==> config.mk <==
export PLATFORM = ihp-sg13g2
export DESIGN_NAME = alu_ga_stim_gen
export DESIGN_NICKNAME = d
export VERILOG_FILES = /design/src/rtl/alu_ga_stim_gen.sv
export SDC_FILE = /design/constraint.sdc
export NUM_CORES = 2
export LEC_CHECK = 0
export BUFFER_PORTS_ARGS = -buffer_cell sg13g2_buf_2
export CAP_MARGIN = 5
export CORE_UTILIZATION = 55
export CTS_CLUSTER_DIAMETER = 60
export DETAILED_ROUTE_END_ITERATION = 10
export PLACE_DENSITY_LB_ADDON = 0.15
export SYNTH_ARGS = -nofsm -noshare
export SYNTH_HDL_FRONTEND = slang
export SYNTH_SLANG_ARGS = --single-unit
==> constraint.sdc <==
create_clock -name CLK -period 2.6 [get_ports CLK]
set_input_delay 0.52 -clock CLK [delete_from_list [all_inputs] [get_ports CLK]]
set_output_delay 0.52 -clock CLK [all_outputs]
set_load 0.01 [all_outputs]
==> src/rtl/alu_ga_stim_gen.sv <==
// GA-driven ALU stimulus generator: per-field range tables seeded by a 32-bit
// Galois LFSR, emitting TRANS_COUNT transactions over a valid/ready handshake.
module alu_ga_stim_gen #(
    parameter int DATA_WIDTH    = 8,
    parameter int DELAY_WIDTH   = 8,
    parameter int NUM_RANGES    = 8,
    parameter int TRANS_CNT_DEF = 100
) (
    input  logic                  CLK,
    input  logic                  RST,
    input  logic                  CFG_WE,
    input  logic [7:0]            CFG_ADDR,
    input  logic [31:0]           CFG_WDATA,
    input  logic                  START,
    input  logic                  STOP,
    output logic                  TX_VLD,
    input  logic                  TX_DST_RDY,
    output logic [3:0]            TX_OP,
    output logic [1:0]            TX_MOVI,
    output logic [DATA_WIDTH-1:0] TX_REG_A,
    output logic [DATA_WIDTH-1:0] TX_REG_B,
    output logic [DATA_WIDTH-1:0] TX_MEM,
    output logic [DATA_WIDTH-1:0] TX_IMM,
    output logic                  BUSY,
    output logic                  DONE,
    output logic [31:0]           SENT_CNT
);
    localparam int FW = (DATA_WIDTH > DELAY_WIDTH) ? DATA_WIDTH : DELAY_WIDTH;
    localparam int IW = $clog2(NUM_RANGES);
    localparam logic [3:0]  NR   = 4'(NUM_RANGES);
    localparam logic [31:0] POLY = 32'h8020_0003;

    typedef enum logic [2:0] {IDLE, GEN, DLY, OUT, FIN} state_t;
    state_t state, nxt;

    logic [FW-1:0]          base [5][NUM_RANGES];
    logic [FW-1:0]          mask [5][NUM_RANGES];
    logic [3:0]             rc   [5];
    logic [31:0]            trans_count, seed, lfsr;
    logic [2:0]             g;
    logic [DELAY_WIDTH-1:0] dly;
    logic                   stop_pend;
    logic [2:0]             fsel;
    logic [IW-1:0]          idx;
    logic [FW-1:0]          draw;
    logic                   start_ok;

    assign TX_VLD   = (state == OUT);
    assign BUSY     = (state != IDLE);
    assign DONE     = (state == FIN);
    assign start_ok = START && !STOP;

    // Range pick and masked random draw for the field selected by GEN cycle g
    always_comb begin
        fsel = (g < 3'd5) ? g : 3'd0;
        idx  = IW'({1'b0, lfsr[2:0]} % rc[fsel]);
        draw = base[fsel][idx] | (lfsr[8 +: FW] & mask[fsel][idx]);
    end

    always_ff @(posedge CLK) begin
        if (!RST) state <= IDLE;
        else      state <= nxt;
    end

    always_comb begin
        nxt = state;
        case (state)
            IDLE: if (start_ok) nxt = (trans_count == 32'd0) ? FIN : GEN;
            GEN: begin
                if (STOP)            nxt = IDLE;
                else if (g == 3'd5)  nxt = (dly != '0) ? DLY : OUT;
            end
            DLY: begin
                if (STOP)                          nxt = IDLE;
                else if (dly == DELAY_WIDTH'(1))   nxt = OUT;
            end
            OUT: begin
                if (TX_DST_RDY) begin
                    if (stop_pend || STOP)                   nxt = IDLE;
                    else if (SENT_CNT + 32'd1 == trans_count) nxt = FIN;
                    else                                      nxt = GEN;
                end
            end
            FIN:     nxt = IDLE;
            default: nxt = IDLE;
        endcase
    end

    always_ff @(posedge CLK) begin
        if (!RST) begin
            for (int f = 0; f < 5; f++) begin
                rc[f] <= 4'd1;
                for (int i = 0; i < NUM_RANGES; i++) begin
                    base[f][i] <= '0;
                    mask[f][i] <= '1;
                end
            end
            trans_count <= 32'(TRANS_CNT_DEF);
            seed        <= 32'd1;
            lfsr        <= 32'd1;
            g           <= 3'd0;
            dly         <= '0;
            stop_pend   <= 1'b0;
            SENT_CNT    <= 32'd0;
            TX_OP       <= 4'd0;
            TX_MOVI     <= 2'd0;
            TX_REG_A    <= '0;
            TX_REG_B    <= '0;
            TX_MEM      <= '0;
            TX_IMM      <= '0;
        end else begin
            if (CFG_WE && state == IDLE) begin
                if (!CFG_ADDR[7]) begin
                    if (CFG_ADDR[6:4] < 3'd5 && {1'b0, CFG_ADDR[3:1]} < NR) begin
                        if (CFG_ADDR[0]) mask[CFG_ADDR[6:4]][CFG_ADDR[IW:1]] <= CFG_WDATA[FW-1:0];
                        else             base[CFG_ADDR[6:4]][CFG_ADDR[IW:1]] <= CFG_WDATA[FW-1:0];
                    end
                end else if (CFG_ADDR == 8'h80) begin
                    trans_count <= CFG_WDATA;
                end else if (CFG_ADDR == 8'h81) begin
                    seed <= CFG_WDATA;
                end else if (CFG_ADDR >= 8'h82 && CFG_ADDR <= 8'h86) begin
                    // zero would make the modulo undefined, so it reads back as one range
                    if (CFG_WDATA == 32'd0)                   rc[CFG_ADDR[2:0] - 3'd2] <= 4'd1;
                    else if (CFG_WDATA > 32'(NUM_RANGES))     rc[CFG_ADDR[2:0] - 3'd2] <= NR;
                    else                                      rc[CFG_ADDR[2:0] - 3'd2] <= CFG_WDATA[3:0];
                end
            end

            if (state == IDLE && start_ok) begin
                SENT_CNT <= 32'd0;
                lfsr     <= (seed == 32'd0) ? 32'd1 : seed;
            end

            g         <= (state == GEN) ? g + 3'd1 : 3'd0;
            stop_pend <= (state == OUT) && (nxt == OUT) && (stop_pend || STOP);

            case (state)
                GEN: begin
                    lfsr <= {1'b0, lfsr[31:1]} ^ (lfsr[0] ? POLY : 32'd0);
                    case (g)
                        3'd0: dly      <= draw[DELAY_WIDTH-1:0];
                        3'd1: TX_REG_A <= draw[DATA_WIDTH-1:0];
                        3'd2: TX_REG_B <= draw[DATA_WIDTH-1:0];
                        3'd3: TX_MEM   <= draw[DATA_WIDTH-1:0];
                        3'd4: TX_IMM   <= draw[DATA_WIDTH-1:0];
                        3'd5: begin
                            TX_OP   <= lfsr[3:0];
                            TX_MOVI <= lfsr[5:4];
                        end
                        default: ;
                    endcase
                end
                DLY: dly <= dly - DELAY_WIDTH'(1);
                OUT: if (TX_DST_RDY) SENT_CNT <= SENT_CNT + 32'd1;
                default: ;
            endcase
        end
    end
endmodule
==> ihp-sg13g2_excerpts/config.mk <==
# Some lines of ihp-sg13g2/config.mk
# The design's config.mk overrides what is set with ?=.
export DONT_USE_CELLS += \
sg13g2_lgcp_1 \
sg13g2_sighold \
sg13g2_slgcp_1 \
sg13g2_dfrbp_2
export CORE_MARGIN ?= 17.5
export PLACE_DENSITY ?= 0.65
export MIN_ROUTING_LAYER    ?= Metal2
export MAX_ROUTING_LAYER    ?= Metal5
==> ihp-sg13g2_excerpts/tech.lef <==
# Some lines of ihp-sg13g2/lef/sg13g2_tech.lef
LAYER Metal2
  TYPE ROUTING ;
  DIRECTION VERTICAL ;
  PITCH 0.48 ;
  WIDTH 0.20 ;
END Metal2
LAYER Metal3
  TYPE ROUTING ;
  DIRECTION HORIZONTAL ;
  PITCH 0.42 ;
  WIDTH 0.20 ;
END Metal3
LAYER Metal4
  TYPE ROUTING ;
  DIRECTION VERTICAL ;
  PITCH 0.48 ;
  WIDTH 0.20 ;
END Metal4
LAYER Metal5
  TYPE ROUTING ;
  DIRECTION HORIZONTAL ;
  PITCH 0.42 ;
  WIDTH 0.20 ;
END Metal5
# Some lines of ihp-sg13g2/lef/sg13g2_stdcell.lef
SITE CoreSite
  CLASS CORE ;
  SIZE 0.48 BY 3.78 ;
END CoreSite
==> ihp-sg13g2_excerpts/setRC.tcl <==
# Some lines of ihp-sg13g2/setRC.tcl
# Resistance in kohm and capacitance in pF, per um of wire. Final timing uses extracted values instead.
set_layer_rc -layer Metal2 -resistance 2.53519E-03 -capacitance 1.69121E-04
set_layer_rc -layer Metal3 -resistance 1.54329E-03 -capacitance 1.82832E-04
set_layer_rc -layer Metal4 -resistance 6.31424E-04 -capacitance 1.66454E-04
set_layer_rc -layer Metal5 -resistance 6.84051E-04 -capacitance 8.57431E-05
set_wire_rc -signal -resistance 2.07259E-03 -capacitance 1.73072E-04
set_wire_rc -clock -resistance 2.48603E-03 -capacitance 1.44812E-04
==> ihp-sg13g2_excerpts/cells.lib <==
/* Excerpt of the cell library that the flow read, with its values unchanged. It holds, for a
   selection of cell families, the type with the most total area after synthesis. Some cells of the
   worst setup path after layout are included. Some of that path's arcs have their delay table, in
   full. Of an arc's conditions, only those that set its delay on the path are kept. Other cells,
   attributes and tables are omitted. */
/* ihp-sg13g2/lib/sg13g2_stdcell_typ_1p20V_25C.lib */
library (sg13g2_stdcell_typ_1p20V_25C) {
  delay_model : table_lookup;
  capacitive_load_unit (1,pf);
  leakage_power_unit : "1pW";
  time_unit : "1ns";
  voltage_unit : "1V";
  nom_temperature : 25;
  nom_voltage : 1.2;
  operating_conditions (sg13g2_stdcell_typ_1p20V_25C) {
    process : 1;
    temperature : 25;
    voltage : 1.2;
  }
  lu_table_template (TIMING_DELAY_7x7ds1) {
    variable_1 : input_net_transition;
    variable_2 : total_output_net_capacitance;
  }
  cell (sg13g2_a21oi_1) {
    area : 9.072;
    cell_leakage_power : 114.477;
    pin (Y) {
      direction : "output";
      function : "!((A1*A2)+B1)";
    }
    pin (A1) {
      direction : "input";
      capacitance : 0.00301392;
      rise_capacitance : 0.00298592;
      fall_capacitance : 0.00304192;
    }
    pin (A2) {
      direction : "input";
      capacitance : 0.00304949;
      rise_capacitance : 0.00309582;
      fall_capacitance : 0.00300316;
    }
    pin (B1) {
      direction : "input";
      capacitance : 0.00287829;
      rise_capacitance : 0.0029488;
      fall_capacitance : 0.00280779;
    }
  }
  cell (sg13g2_a221oi_1) {
    area : 14.5152;
    pin (Y) {
      direction : "output";
      function : "!((A1*A2)+(B1*B2)+C1)";
      timing () {
        related_pin : "B1";
        timing_sense : negative_unate;
        timing_type : combinational;
        when : "(A1 * !A2 * B2 * !C1)";
        cell_rise (TIMING_DELAY_7x7ds1) {
          index_1 ("0.0186, 0.0966, 0.174, 0.3294, 0.6408, 1.263, 2.5074");
          index_2 ("0.001, 0.0234, 0.039, 0.0648, 0.108, 0.18, 0.3");
          values ( \
            "0.0954356, 0.296232, 0.433787, 0.660945, 1.04095, 1.67418, 2.72955", \
            "0.122105, 0.32595, 0.464102, 0.691878, 1.0722, 1.70558, 2.76193", \
            "0.141586, 0.351917, 0.490416, 0.718543, 1.0994, 1.73289, 2.78956", \
            "0.169938, 0.40228, 0.54362, 0.772564, 1.15366, 1.78748, 2.84372", \
            "0.207464, 0.48954, 0.64349, 0.881386, 1.26593, 1.90095, 2.95675", \
            "0.254606, 0.618826, 0.801697, 1.06937, 1.4767, 2.12261, 3.17955", \
            "0.323366, 0.80188, 1.03714, 1.36095, 1.83484, 2.5348, 3.6255" \
          );
        }
      }
    }
    pin (A1) {
      direction : "input";
      capacitance : 0.00296655;
      rise_capacitance : 0.00294125;
      fall_capacitance : 0.00299185;
    }
    pin (A2) {
      direction : "input";
      capacitance : 0.00300247;
      rise_capacitance : 0.00305076;
      fall_capacitance : 0.00295419;
    }
    pin (B1) {
      direction : "input";
      capacitance : 0.00292453;
      rise_capacitance : 0.00291621;
      fall_capacitance : 0.00293285;
    }
    pin (B2) {
      direction : "input";
      capacitance : 0.00302059;
      rise_capacitance : 0.00308525;
      fall_capacitance : 0.00295594;
    }
    pin (C1) {
      direction : "input";
      capacitance : 0.0028559;
      rise_capacitance : 0.00293337;
      fall_capacitance : 0.00277843;
    }
  }
  cell (sg13g2_dfrbpq_1) {
    area : 48.9888;
    cell_leakage_power : 510.516;
    pin (Q) {
      direction : "output";
      function : "IQ";
    }
    pin (CLK) {
      direction : "input";
      capacitance : 0.00276968;
      rise_capacitance : 0.00296935;
      fall_capacitance : 0.00253673;
    }
    pin (D) {
      direction : "input";
      capacitance : 0.00141962;
      rise_capacitance : 0.00140953;
      fall_capacitance : 0.00142972;
    }
    pin (RESET_B) {
      direction : "input";
      capacitance : 0.00508666;
      rise_capacitance : 0.00509659;
      fall_capacitance : 0.00507838;
    }
    ff (IQ,IQN) {
      clear : "RESET_B'";
      clocked_on : "CLK";
      next_state : "D";
    }
  }
  cell (sg13g2_nand3_1) {
    area : 9.072;
    pin (Y) {
      direction : "output";
      function : "!(A*B*C)";
      timing () {
        related_pin : "C";
        timing_sense : negative_unate;
        timing_type : combinational;
        cell_rise (TIMING_DELAY_7x7ds1) {
          index_1 ("0.0186, 0.0966, 0.174, 0.3294, 0.6408, 1.263, 2.5074");
          index_2 ("0.001, 0.0234, 0.039, 0.0648, 0.108, 0.18, 0.3");
          values ( \
            "0.0313866, 0.0958941, 0.139441, 0.211636, 0.330721, 0.53022, 0.861751", \
            "0.0617536, 0.139592, 0.184045, 0.255866, 0.375537, 0.575159, 0.906614", \
            "0.0792797, 0.175198, 0.224006, 0.298042, 0.417999, 0.617091, 0.948859", \
            "0.102656, 0.231595, 0.291776, 0.376799, 0.503878, 0.705288, 1.03718", \
            "0.132787, 0.314283, 0.394878, 0.504831, 0.656829, 0.876483, 1.21634", \
            "0.167397, 0.421963, 0.536974, 0.685804, 0.887002, 1.15827, 1.54223", \
            "0.202573, 0.555001, 0.719473, 0.935239, 1.21367, 1.58174, 2.07117" \
          );
        }
      }
    }
    pin (A) {
      direction : "input";
      capacitance : 0.00287977;
      rise_capacitance : 0.00291574;
      fall_capacitance : 0.0028438;
    }
    pin (B) {
      direction : "input";
      capacitance : 0.00300949;
      rise_capacitance : 0.00311491;
      fall_capacitance : 0.00290407;
    }
    pin (C) {
      direction : "input";
      capacitance : 0.00297917;
      rise_capacitance : 0.00310025;
      fall_capacitance : 0.00285809;
    }
  }
  cell (sg13g2_nor2_1) {
    area : 7.2576;
    cell_leakage_power : 82.9235;
    pin (Y) {
      direction : "output";
      function : "!(A+B)";
    }
    pin (A) {
      direction : "input";
      capacitance : 0.00304068;
      rise_capacitance : 0.00301218;
      fall_capacitance : 0.00306918;
    }
    pin (B) {
      direction : "input";
      capacitance : 0.00291906;
      rise_capacitance : 0.00299277;
      fall_capacitance : 0.00284534;
    }
  }
  cell (sg13g2_o21ai_1) {
    area : 9.072;
    cell_leakage_power : 126.64;
    pin (Y) {
      direction : "output";
      function : "!((A1+A2)*B1)";
      timing () {
        related_pin : "A1";
        timing_sense : negative_unate;
        timing_type : combinational;
        cell_fall (TIMING_DELAY_7x7ds1) {
          index_1 ("0.0186, 0.0966, 0.174, 0.3294, 0.6408, 1.263, 2.5074");
          index_2 ("0.001, 0.0234, 0.039, 0.0648, 0.108, 0.18, 0.3");
          values ( \
            "0.0463427, 0.141384, 0.206096, 0.312835, 0.491527, 0.788969, 1.28459", \
            "0.0732122, 0.176555, 0.241735, 0.348663, 0.527427, 0.824863, 1.32033", \
            "0.089886, 0.206298, 0.274053, 0.382101, 0.560917, 0.858647, 1.35448", \
            "0.11147, 0.254549, 0.329951, 0.444608, 0.626838, 0.925009, 1.42063", \
            "0.137592, 0.328458, 0.419869, 0.550991, 0.749079, 1.05726, 1.55546", \
            "0.166737, 0.433131, 0.552685, 0.716619, 0.949946, 1.29328, 1.81636", \
            "0.199399, 0.565233, 0.732938, 0.954609, 1.25187, 1.66783, 2.264" \
          );
        }
      }
    }
    pin (A1) {
      direction : "input";
      capacitance : 0.00337155;
      rise_capacitance : 0.00346418;
      fall_capacitance : 0.00327892;
    }
    pin (A2) {
      direction : "input";
      capacitance : 0.0033406;
      rise_capacitance : 0.00352754;
      fall_capacitance : 0.00315366;
    }
    pin (B1) {
      direction : "input";
      capacitance : 0.00320963;
      rise_capacitance : 0.00329962;
      fall_capacitance : 0.00311964;
    }
  }
}
[After elaboration in Yosys (flattened, before gate mapping)]
Memories as Yosys holds them, arrays and structs flattened.
Index checks and enable logic that the tools add are counted.
Storage, ports and cells
  flip-flop bits (word level): 181
  memory bits (writable): 660
  input port bits: 46
  word-level logic and storage cells: 162
  memories: 3
Memory list
  base: depth 5, width 64, read ports 1, clocked after Yosys merged registers in 0, write ports 5, RTL line 36  | logic [FW-1:0] base [5][NUM_RANGES];
  mask: depth 5, width 64, read ports 1, clocked after Yosys merged registers in 0, write ports 5, RTL line 37  | logic [FW-1:0] mask [5][NUM_RANGES];
  rc: depth 5, width 4, read ports 1, clocked after Yosys merged registers in 0, write ports 5, RTL line 38  | logic [3:0] rc [5];
Cells by class
  $add $sub $neg: 4
  divide/modulo/power cells: 1
  order comparisons: 8
  equal/unequal tests: 15
  mux-type cells: 79
  bitwise logic cells: 8
  reduce and logical (&&, ||, !) cells: 30
Operator list (count)
  64-bit 2-to-1 mux: 6
  32-bit 2-to-1 mux: 7
  64-bit OR reduction: 2
  32-bit zero test: 3
  8-bit binary-select mux with 3-bit select: 2
  8-bit 2-to-1 mux: 6
  1-bit 2-to-1 mux: 39
  3-bit 2-to-1 mux: 13
  32-bit by 1-bit adder with 32-bit output (second input constant): 1
  32-bit == test: 1
  32-bit by 4-bit greater-than comparator with 1-bit output (second input constant): 1
  31-bit by 32-bit bitwise XOR with 32-bit output: 1
  8-bit demux with 3-bit select: 1
  8-bit == test (second input constant): 2
  8-bit case mux with 2 select lines: 1
  3-bit by 2-bit == test with 1-bit output (second input constant): 5
  2-bit AND reduction: 7
  4-bit 2-to-1 mux: 3
  3-bit case mux with 4 select lines: 1
  3-bit == test (second input constant): 3
  8-bit AND: 1
  8-bit by 1-bit == test with 1-bit output (second input constant): 1
  4-bit greater-or-equal comparator (second input constant): 2
  8-bit greater-or-equal comparator (second input constant): 1
  23 further kinds: 35

[Depth between registers and ports, before layout]
  depth after elaboration: 14
  depth in mapped cells: 19
  gate-level depth less buffers: 10

[Worst setup path after synthesis]
Ideal clock, no wire load.
  path kind: reg2reg
  from: reg g[0]
  to: reg dly[5]
  arrival: 1.937 ns
  required time: 2.481 ns
  path slack: 0.544 ns
  stages on the path, launching flop included: 20
  buffers on the path: 9
  clock period less this slack: 2.056 ns
  cell sequence: dfrbpq_1 > buf_16 > nor2_2 > buf_8 > mux2_1 > buf_4 > or2_1 > buf_1 > nor4_2 > buf_8 > and2_1 > buf_2 > a21o_2 > buf_8 > buf_4 > a221oi_1 > a221oi_1 > buf_4 > o21ai_1 > nand3_1
On the way
  longest elaborated chain between the ends: 12
RTL lines
  from (decl): RTL line 40  | logic [2:0] g;
  from (signal assigned): RTL line 135  | g <= (state == GEN) ? g + 3'd1 : 3'd0;
  3-bit < comparator: RTL line 55  | fsel = (g < 3'd5) ? g : 3'd0;
  3-bit 2-to-1 mux: RTL line 55
  memory 5 x 4 bit
  3-bit by 4-bit remainder unit with 4-bit output: RTL line 56  | idx = IW'({1'b0, lfsr[2:0]} % rc[fsel]);
  3-bit inverter with 4-bit output (implied by the code): RTL line 57  | draw = base[fsel][idx] | (lfsr[8 +: FW] & mask[fsel][idx]);
  8-bit binary-select mux with 3-bit select: RTL line 57
  8-bit 2-to-1 mux (implied by the code) (2 in a row): RTL line 57
  8-bit AND: RTL line 57
  8-bit OR: RTL line 57
  8-bit 2-to-1 mux: RTL line 141  | case (g)
  8-bit case mux with 2 select lines: RTL line 138  | case (state)
  to (signal assigned): RTL line 142  | 3'd0: dly <= draw[DELAY_WIDTH-1:0];
  to (signal assigned): RTL line 154  | DLY: dly <= dly - DELAY_WIDTH'(1);
  to (decl): RTL line 41  | logic [DELAY_WIDTH-1:0] dly;
Several ways; a longest one is shown, not always the timed one. The select of a mux whose other input is x is not followed.
A chain may end at the register's enable or synchronous reset.

[Worst setup path after layout]
  from: reg g[2]
  to: reg TX_REG_A[1]
On the way
  longest elaborated chain between the ends: 10
RTL lines
  3-bit < comparator: RTL line 55
  3-bit 2-to-1 mux: RTL line 55
  memory 5 x 4 bit
  3-bit by 4-bit remainder unit with 4-bit output: RTL line 56
  3-bit inverter with 4-bit output (implied by the code): RTL line 57
  8-bit binary-select mux with 3-bit select: RTL line 57
  8-bit 2-to-1 mux (implied by the code) (2 in a row): RTL line 57
  8-bit AND: RTL line 57
  8-bit OR: RTL line 57
  to (signal assigned): RTL line 143  | 3'd1: TX_REG_A <= draw[DATA_WIDTH-1:0];
  to (decl): RTL line 20  | output logic [DATA_WIDTH-1:0] TX_REG_A,
Several ways; a longest one is shown, not always the timed one. The select of a mux whose other input is x is not followed.

[Use of the excerpt's cells after synthesis]
Cells by type
  dfrbpq_1: count 841, total area 41199.6 um2
  o21ai_1: count 715, total area 6486.5 um2
  a21oi_1: count 588, total area 5334.3 um2
  nor2_1: count 718, total area 5211.0 um2
  nand3_1: count 346, total area 3138.9 um2
  a221oi_1: count 187, total area 2714.3 um2
  types not in the excerpt (36): count 2217, total area 22467.1 um2
  all cells: count 5612, total area 86551.8 um2

[Cell delays on the worst setup path of the routed design]
Extracted parasitics: loads include the wires, and delays are computed at the effective capacitance, not at the whole load.
Start of the path
  path kind: reg2reg
  launch clock arrival: 0.4069 ns
Arc by arc
  dfrbpq_1: timing arc CLK to Q, edge in and out rise to rise, wire delay to the input 0.0000 ns, input transition 0.0247 ns, load 0.0138 pF, cell delay 0.1966 ns, arrival at the output 0.6035 ns
  buf_8: timing arc A to X, edge in and out rise to rise, wire delay to the input 0.0001 ns, input transition 0.0648 ns, load 0.0447 pF, cell delay 0.0949 ns, arrival at the output 0.6985 ns
  buf_1: timing arc A to X, edge in and out rise to rise, wire delay to the input 0.0019 ns, input transition 0.0362 ns, load 0.0369 pF, cell delay 0.1602 ns, arrival at the output 0.8606 ns
  buf_1: timing arc A to X, edge in and out rise to rise, wire delay to the input 0.0003 ns, input transition 0.1559 ns, load 0.0295 pF, cell delay 0.1826 ns, arrival at the output 1.0434 ns
  nand2b_2: timing arc A_N to Y, edge in and out rise to rise, wire delay to the input 0.0003 ns, input transition 0.1266 ns, load 0.0451 pF, cell delay 0.1842 ns, arrival at the output 1.2278 ns
  buf_2: timing arc A to X, edge in and out rise to rise, wire delay to the input 0.0007 ns, input transition 0.1153 ns, load 0.0552 pF, cell delay 0.1814 ns, arrival at the output 1.4100 ns
  buf_2: timing arc A to X, edge in and out rise to rise, wire delay to the input 0.0011 ns, input transition 0.1191 ns, load 0.0703 pF, cell delay 0.2045 ns, arrival at the output 1.6155 ns
  o21ai_1: timing arc A2 to Y, edge in and out rise to fall, wire delay to the input 0.0005 ns, input transition 0.1495 ns, load 0.0037 pF, cell delay 0.0856 ns, arrival at the output 1.7016 ns
  a221oi_1: timing arc A2 to Y, edge in and out fall to rise, wire delay to the input 0.0000 ns, input transition 0.0475 ns, load 0.0188 pF, cell delay 0.2888 ns, arrival at the output 1.9905 ns
  a221oi_1: timing arc B1 to Y, edge in and out rise to fall, wire delay to the input 0.0005 ns, input transition 0.2910 ns, load 0.0040 pF, cell delay 0.1382 ns, arrival at the output 2.1291 ns
  a21o_1: timing arc B1 to X, edge in and out fall to fall, wire delay to the input 0.0000 ns, input transition 0.1113 ns, load 0.0051 pF, cell delay 0.1388 ns, arrival at the output 2.2680 ns
  a221oi_1: timing arc B1 to Y, edge in and out fall to rise, wire delay to the input 0.0001 ns, input transition 0.0339 ns, load 0.0097 pF, cell delay 0.1789 ns, arrival at the output 2.4470 ns
  buf_1: timing arc A to X, edge in and out rise to rise, wire delay to the input 0.0002 ns, input transition 0.1843 ns, load 0.0221 pF, cell delay 0.1688 ns, arrival at the output 2.6160 ns
  o21ai_1: timing arc A1 to Y, edge in and out rise to fall, wire delay to the input 0.0001 ns, input transition 0.0987 ns, load 0.0040 pF, cell delay 0.0876 ns, arrival at the output 2.7037 ns
  nand3_1: timing arc C to Y, edge in and out fall to rise, wire delay to the input 0.0000 ns, input transition 0.1036 ns, load 0.0026 pF, cell delay 0.0691 ns, arrival at the output 2.7728 ns
At the end point
  arrival: 2.7729 ns
  required time: 2.8831 ns
  path slack: 0.1103 ns

==> results.txt <==
Die width -> 431.7 microns
DRT Pass-1 Iters -> 5
Outcome -> finished with violations
Final Hold Fails -> 0
Row count -> 104
Synthesized flop and latch total -> 841
Setup TNS -> 0 ns
Remaining Overflow, GRT -> 0
Crit path arrival time -> 2.77 ns
Placer Congestion -> 0.5530
Vias in the first global route -> 42840
Critical path fanouts, max -> 8
DRC violations left -> 0
Critical Path Start Type -> register
Final WL -> 221.7 mm
Tapcell count -> 0
Hold crit path type -> register to register
Largest net degree at the start of global routing -> 17
Setup violators final -> 0
Combinational Power Share -> 3.7%
Most frequent cell after synthesis -> dfrbpq_1
Core ar. -> 155700 sq um
Leak -> 3883 nW
I/O pin count -> 119
Initial DRC Count -> 3335
Initial antenna violation count -> 0
MaxCap Viol Count -> 0
Sequential power share -> 50.7%
Failing checks -> fanout limit
Pwr Density -> 322.2 nW/um^2
Drt wl/cell -> 31.66 microns
RSZ-0062 raised after global routing -> yes
Syn avg cell area -> 15.42 sq um
Area share of the largest cell type after synthesis -> 47.60%
Period minus WS final -> 2.490 ns
Worst flop-to-flop path startpoint -> g[2]$_SDFF_PN0_
Post-synth top cells -> dfrbpq_1, nor2_1, o21ai_1
Hold path cells -> 2
Clk pwr share -> 45.6%
Clock Pin Slew Worst Setup and Hold Paths -> 0.02 ns
Core Util, Final -> 66.34%
Warning count from the yosys run -> 9
Worst r2r path cells -> 14
GRT Total Usage -> 15.02%
Global-route wire length before repair -> 323.1 mm
Root Buffer -> buf_16
Worst skew pair latency -> 0.41 ns
Clk_skew -> 0.01351 ns
Sw frac -> 16.88%
Max clock buf depth -> 4
Post-Syn Instances -> 5612
Clock Sinks -> 841
Worst-Margin Slew -> 0.5618 ns
Max-fanout violation count -> 1
Die Y -> 431.7 microns
Required time of the critical path -> 2.88 ns
FMAX -> 0.4017 GHz
Yosys cell types -> 42
CTS buffer count -> 170
Final period util -> 95.76%
Peak supply drop -> 9560 uV
Synth area leader -> dfrbpq_1
Min Hold Slack -> 0.2827 ns
Min-Delay Endpoint -> base[4][20]$_DFFE_PP_
Starting Density -> 55.60%
Synthesized area -> 86560 sq um
Synth area leaders -> dfrbpq_1, o21ai_1, a21oi_1
Layout cell share with drive strength beyond 1 -> 7.682%
Nets -> 6989
Slew headroom -> 77.60%
Port Buffer Count -> 118
Int Pwr -> 27.65 mW
Main synth FF type -> dfrbpq_1
H-Tree Depth -> 5
Routed Antenna Nets -> 0
DP Wirelength -> 173.7 mm
Fin. max-slew vios -> 0
Hold Crit Start -> base[4][20]$_DFFE_PP_
Register area share after synthesis -> 47.60%
FF-to-FF End -> TX_REG_A[1]$_SDFFE_PN0P_
R2r setup slk -> 0.11 ns
DIE AREA -> 186400 sq um
P&R area growth vs syn -> 19.32%
Antenna diode count -> 0
CP endpoint kind -> register
TritonCTS clock tree -> done
Routed vias -> 44420
DR vias/cell -> 6.343
Net Sw Power -> 5.616 mW
FILL cells -> 7717
Setup Crit Path Kind -> register to register
-- how the worst max path moves through the flow --
stage          slack, ns  cells past startpoint                        to             from
6_report            0.11                     14  TX_REG_A[1]$_SDFFE_PN0P_  g[2]$_SDFF_PN0_
5_1_grt           -0.007                     16    TX_IMM[3]$_SDFFE_PN0P_  g[2]$_SDFF_PN0_
4_1_cts             0.02                     14    TX_IMM[3]$_SDFFE_PN0P_  g[1]$_SDFF_PN0_
3_5_place_dp       -0.03                     14  TX_REG_B[5]$_SDFFE_PN0P_  g[1]$_SDFF_PN0_
3_3_place_gp      -0.008                     14  TX_REG_B[5]$_SDFFE_PN0P_  g[1]$_SDFF_PN0_
2_1_floorplan       0.54                     19       dly[5]$_SDFFE_PN0P_  g[0]$_SDFF_PN0_
-- layout by cell type, fill, tap and decap left out, types with 93 or more instances in the layout --
master,instances
a221oi_1,187
nand3_1,346
nor2_1,718
nand2b_1,224
buf_2,223
nand2_1,409
a21oi_1,588
a22oi_1,111
mux2_1,220
buf_1,748
o21ai_1,715
tiehi,841
dfrbpq_1,840
nor3_1,128
and2_1,93
buf_16,181
-- flip-flops by register name, indices dropped and copies added, names as in the netlist --
name	flops
base	320
mask	320
SENT_CNT	32
lfsr	32
seed	32
trans_count	32
rc	20
TX_IMM	8
TX_MEM	8
TX_REG_A	8
TX_REG_B	8
dly	8
TX_OP	4
g	3
state	3
TX_MOVI	2
stop_pend	1
-- logic make-up (layout without fill, tap and decap cells) --
kind of cell | count (synthesis) | count (layout) | share of synthesized area (%)
AOI/OAI and AO/OA | 1659 | 1659 | 19.07
other | 1 | 841 | 0.008385
xor gates and xnor gates | 53 | 53 | 0.8888
muxes | 221 | 221 | 4.656
DFF | 841 | 841 | 47.60
and+or+nand+nor | 2069 | 2069 | 19.78
buffers and inverters | 768 | 1319 | 7.991
-- critical path, cell delays in order, from the launching register on --
cell and delay [ns]:
dfrbpq_1 0.20, buf_8 0.09, buf_1 0.16, buf_1 0.18, nand2b_2 0.18, buf_2 0.18, buf_2 0.20, o21ai_1 0.09
a221oi_1 0.29, a221oi_1 0.14, a21o_1 0.14, a221oi_1 0.18, buf_1 0.17, o21ai_1 0.09, nand3_1 0.07
-- per-stage QoR --
step / power [mW] / cell area [sq um] / setup slack, ns / cells
final: 33.27 / 103300 / 0.1103 / 7003
after global routing: 33.88 / 103300 / -0.006950 / 7003
after CTS: 33.15 / 103000 / 0.01791 / 6984
after detailed placement: 18.13 / 94220 / -0.02636 / 6747
after global placement: 18.12 / 94220 / -0.007833 / 6747
after floorplan: 17.79 / 92650 / 0.5440 / 6452
-- layout make-up --
cell class	instances	area [sq um]	area share, %
Sequential cell	841	41200	39.89
Multi-Input combinational cell	4002	38440	37.22
Timing Repair Buffer	1029	8484	8.215
Clock buffer	191	8446	8.178
Tie cell	841	6104	5.910
Inverter	58	317.5	0.3074
Clock inverter	41	283.0	0.2741
-- per-layer routing --
layer	GRT usage, %	share of wire (%)	up-vias	wire (microns)
Metal1	-	-	22000	-
Metal2	34.07	46	20540	102900
Metal3	25.72	47	1817	103600
Metal4	0.9929	6.6	67	14720
Metal5	0.02386	0.24	-	534
-- power by group through the flow --
stage / Combinational (mW) / Sequential (mW) / Clock (mW)
final: 1.22 / 16.9 / 15.2
after global routing: 1.32 / 16.9 / 15.7
after CTS: 1.14 / 16.9 / 15.1
after detailed placement: 1.13 / 17.0 / 0
after global placement: 1.12 / 17.0 / 0
after floorplan: 0.805 / 17.0 / 0
-- timing repair --
item	4_1_cts	5_1_grt
hold buffers	0	0
setup buffers	5	19
gates resized for setup	0	24
pin swaps	2	13
endpoints found under the setup margin	7	40
Power figures use the tool's default switching activity.
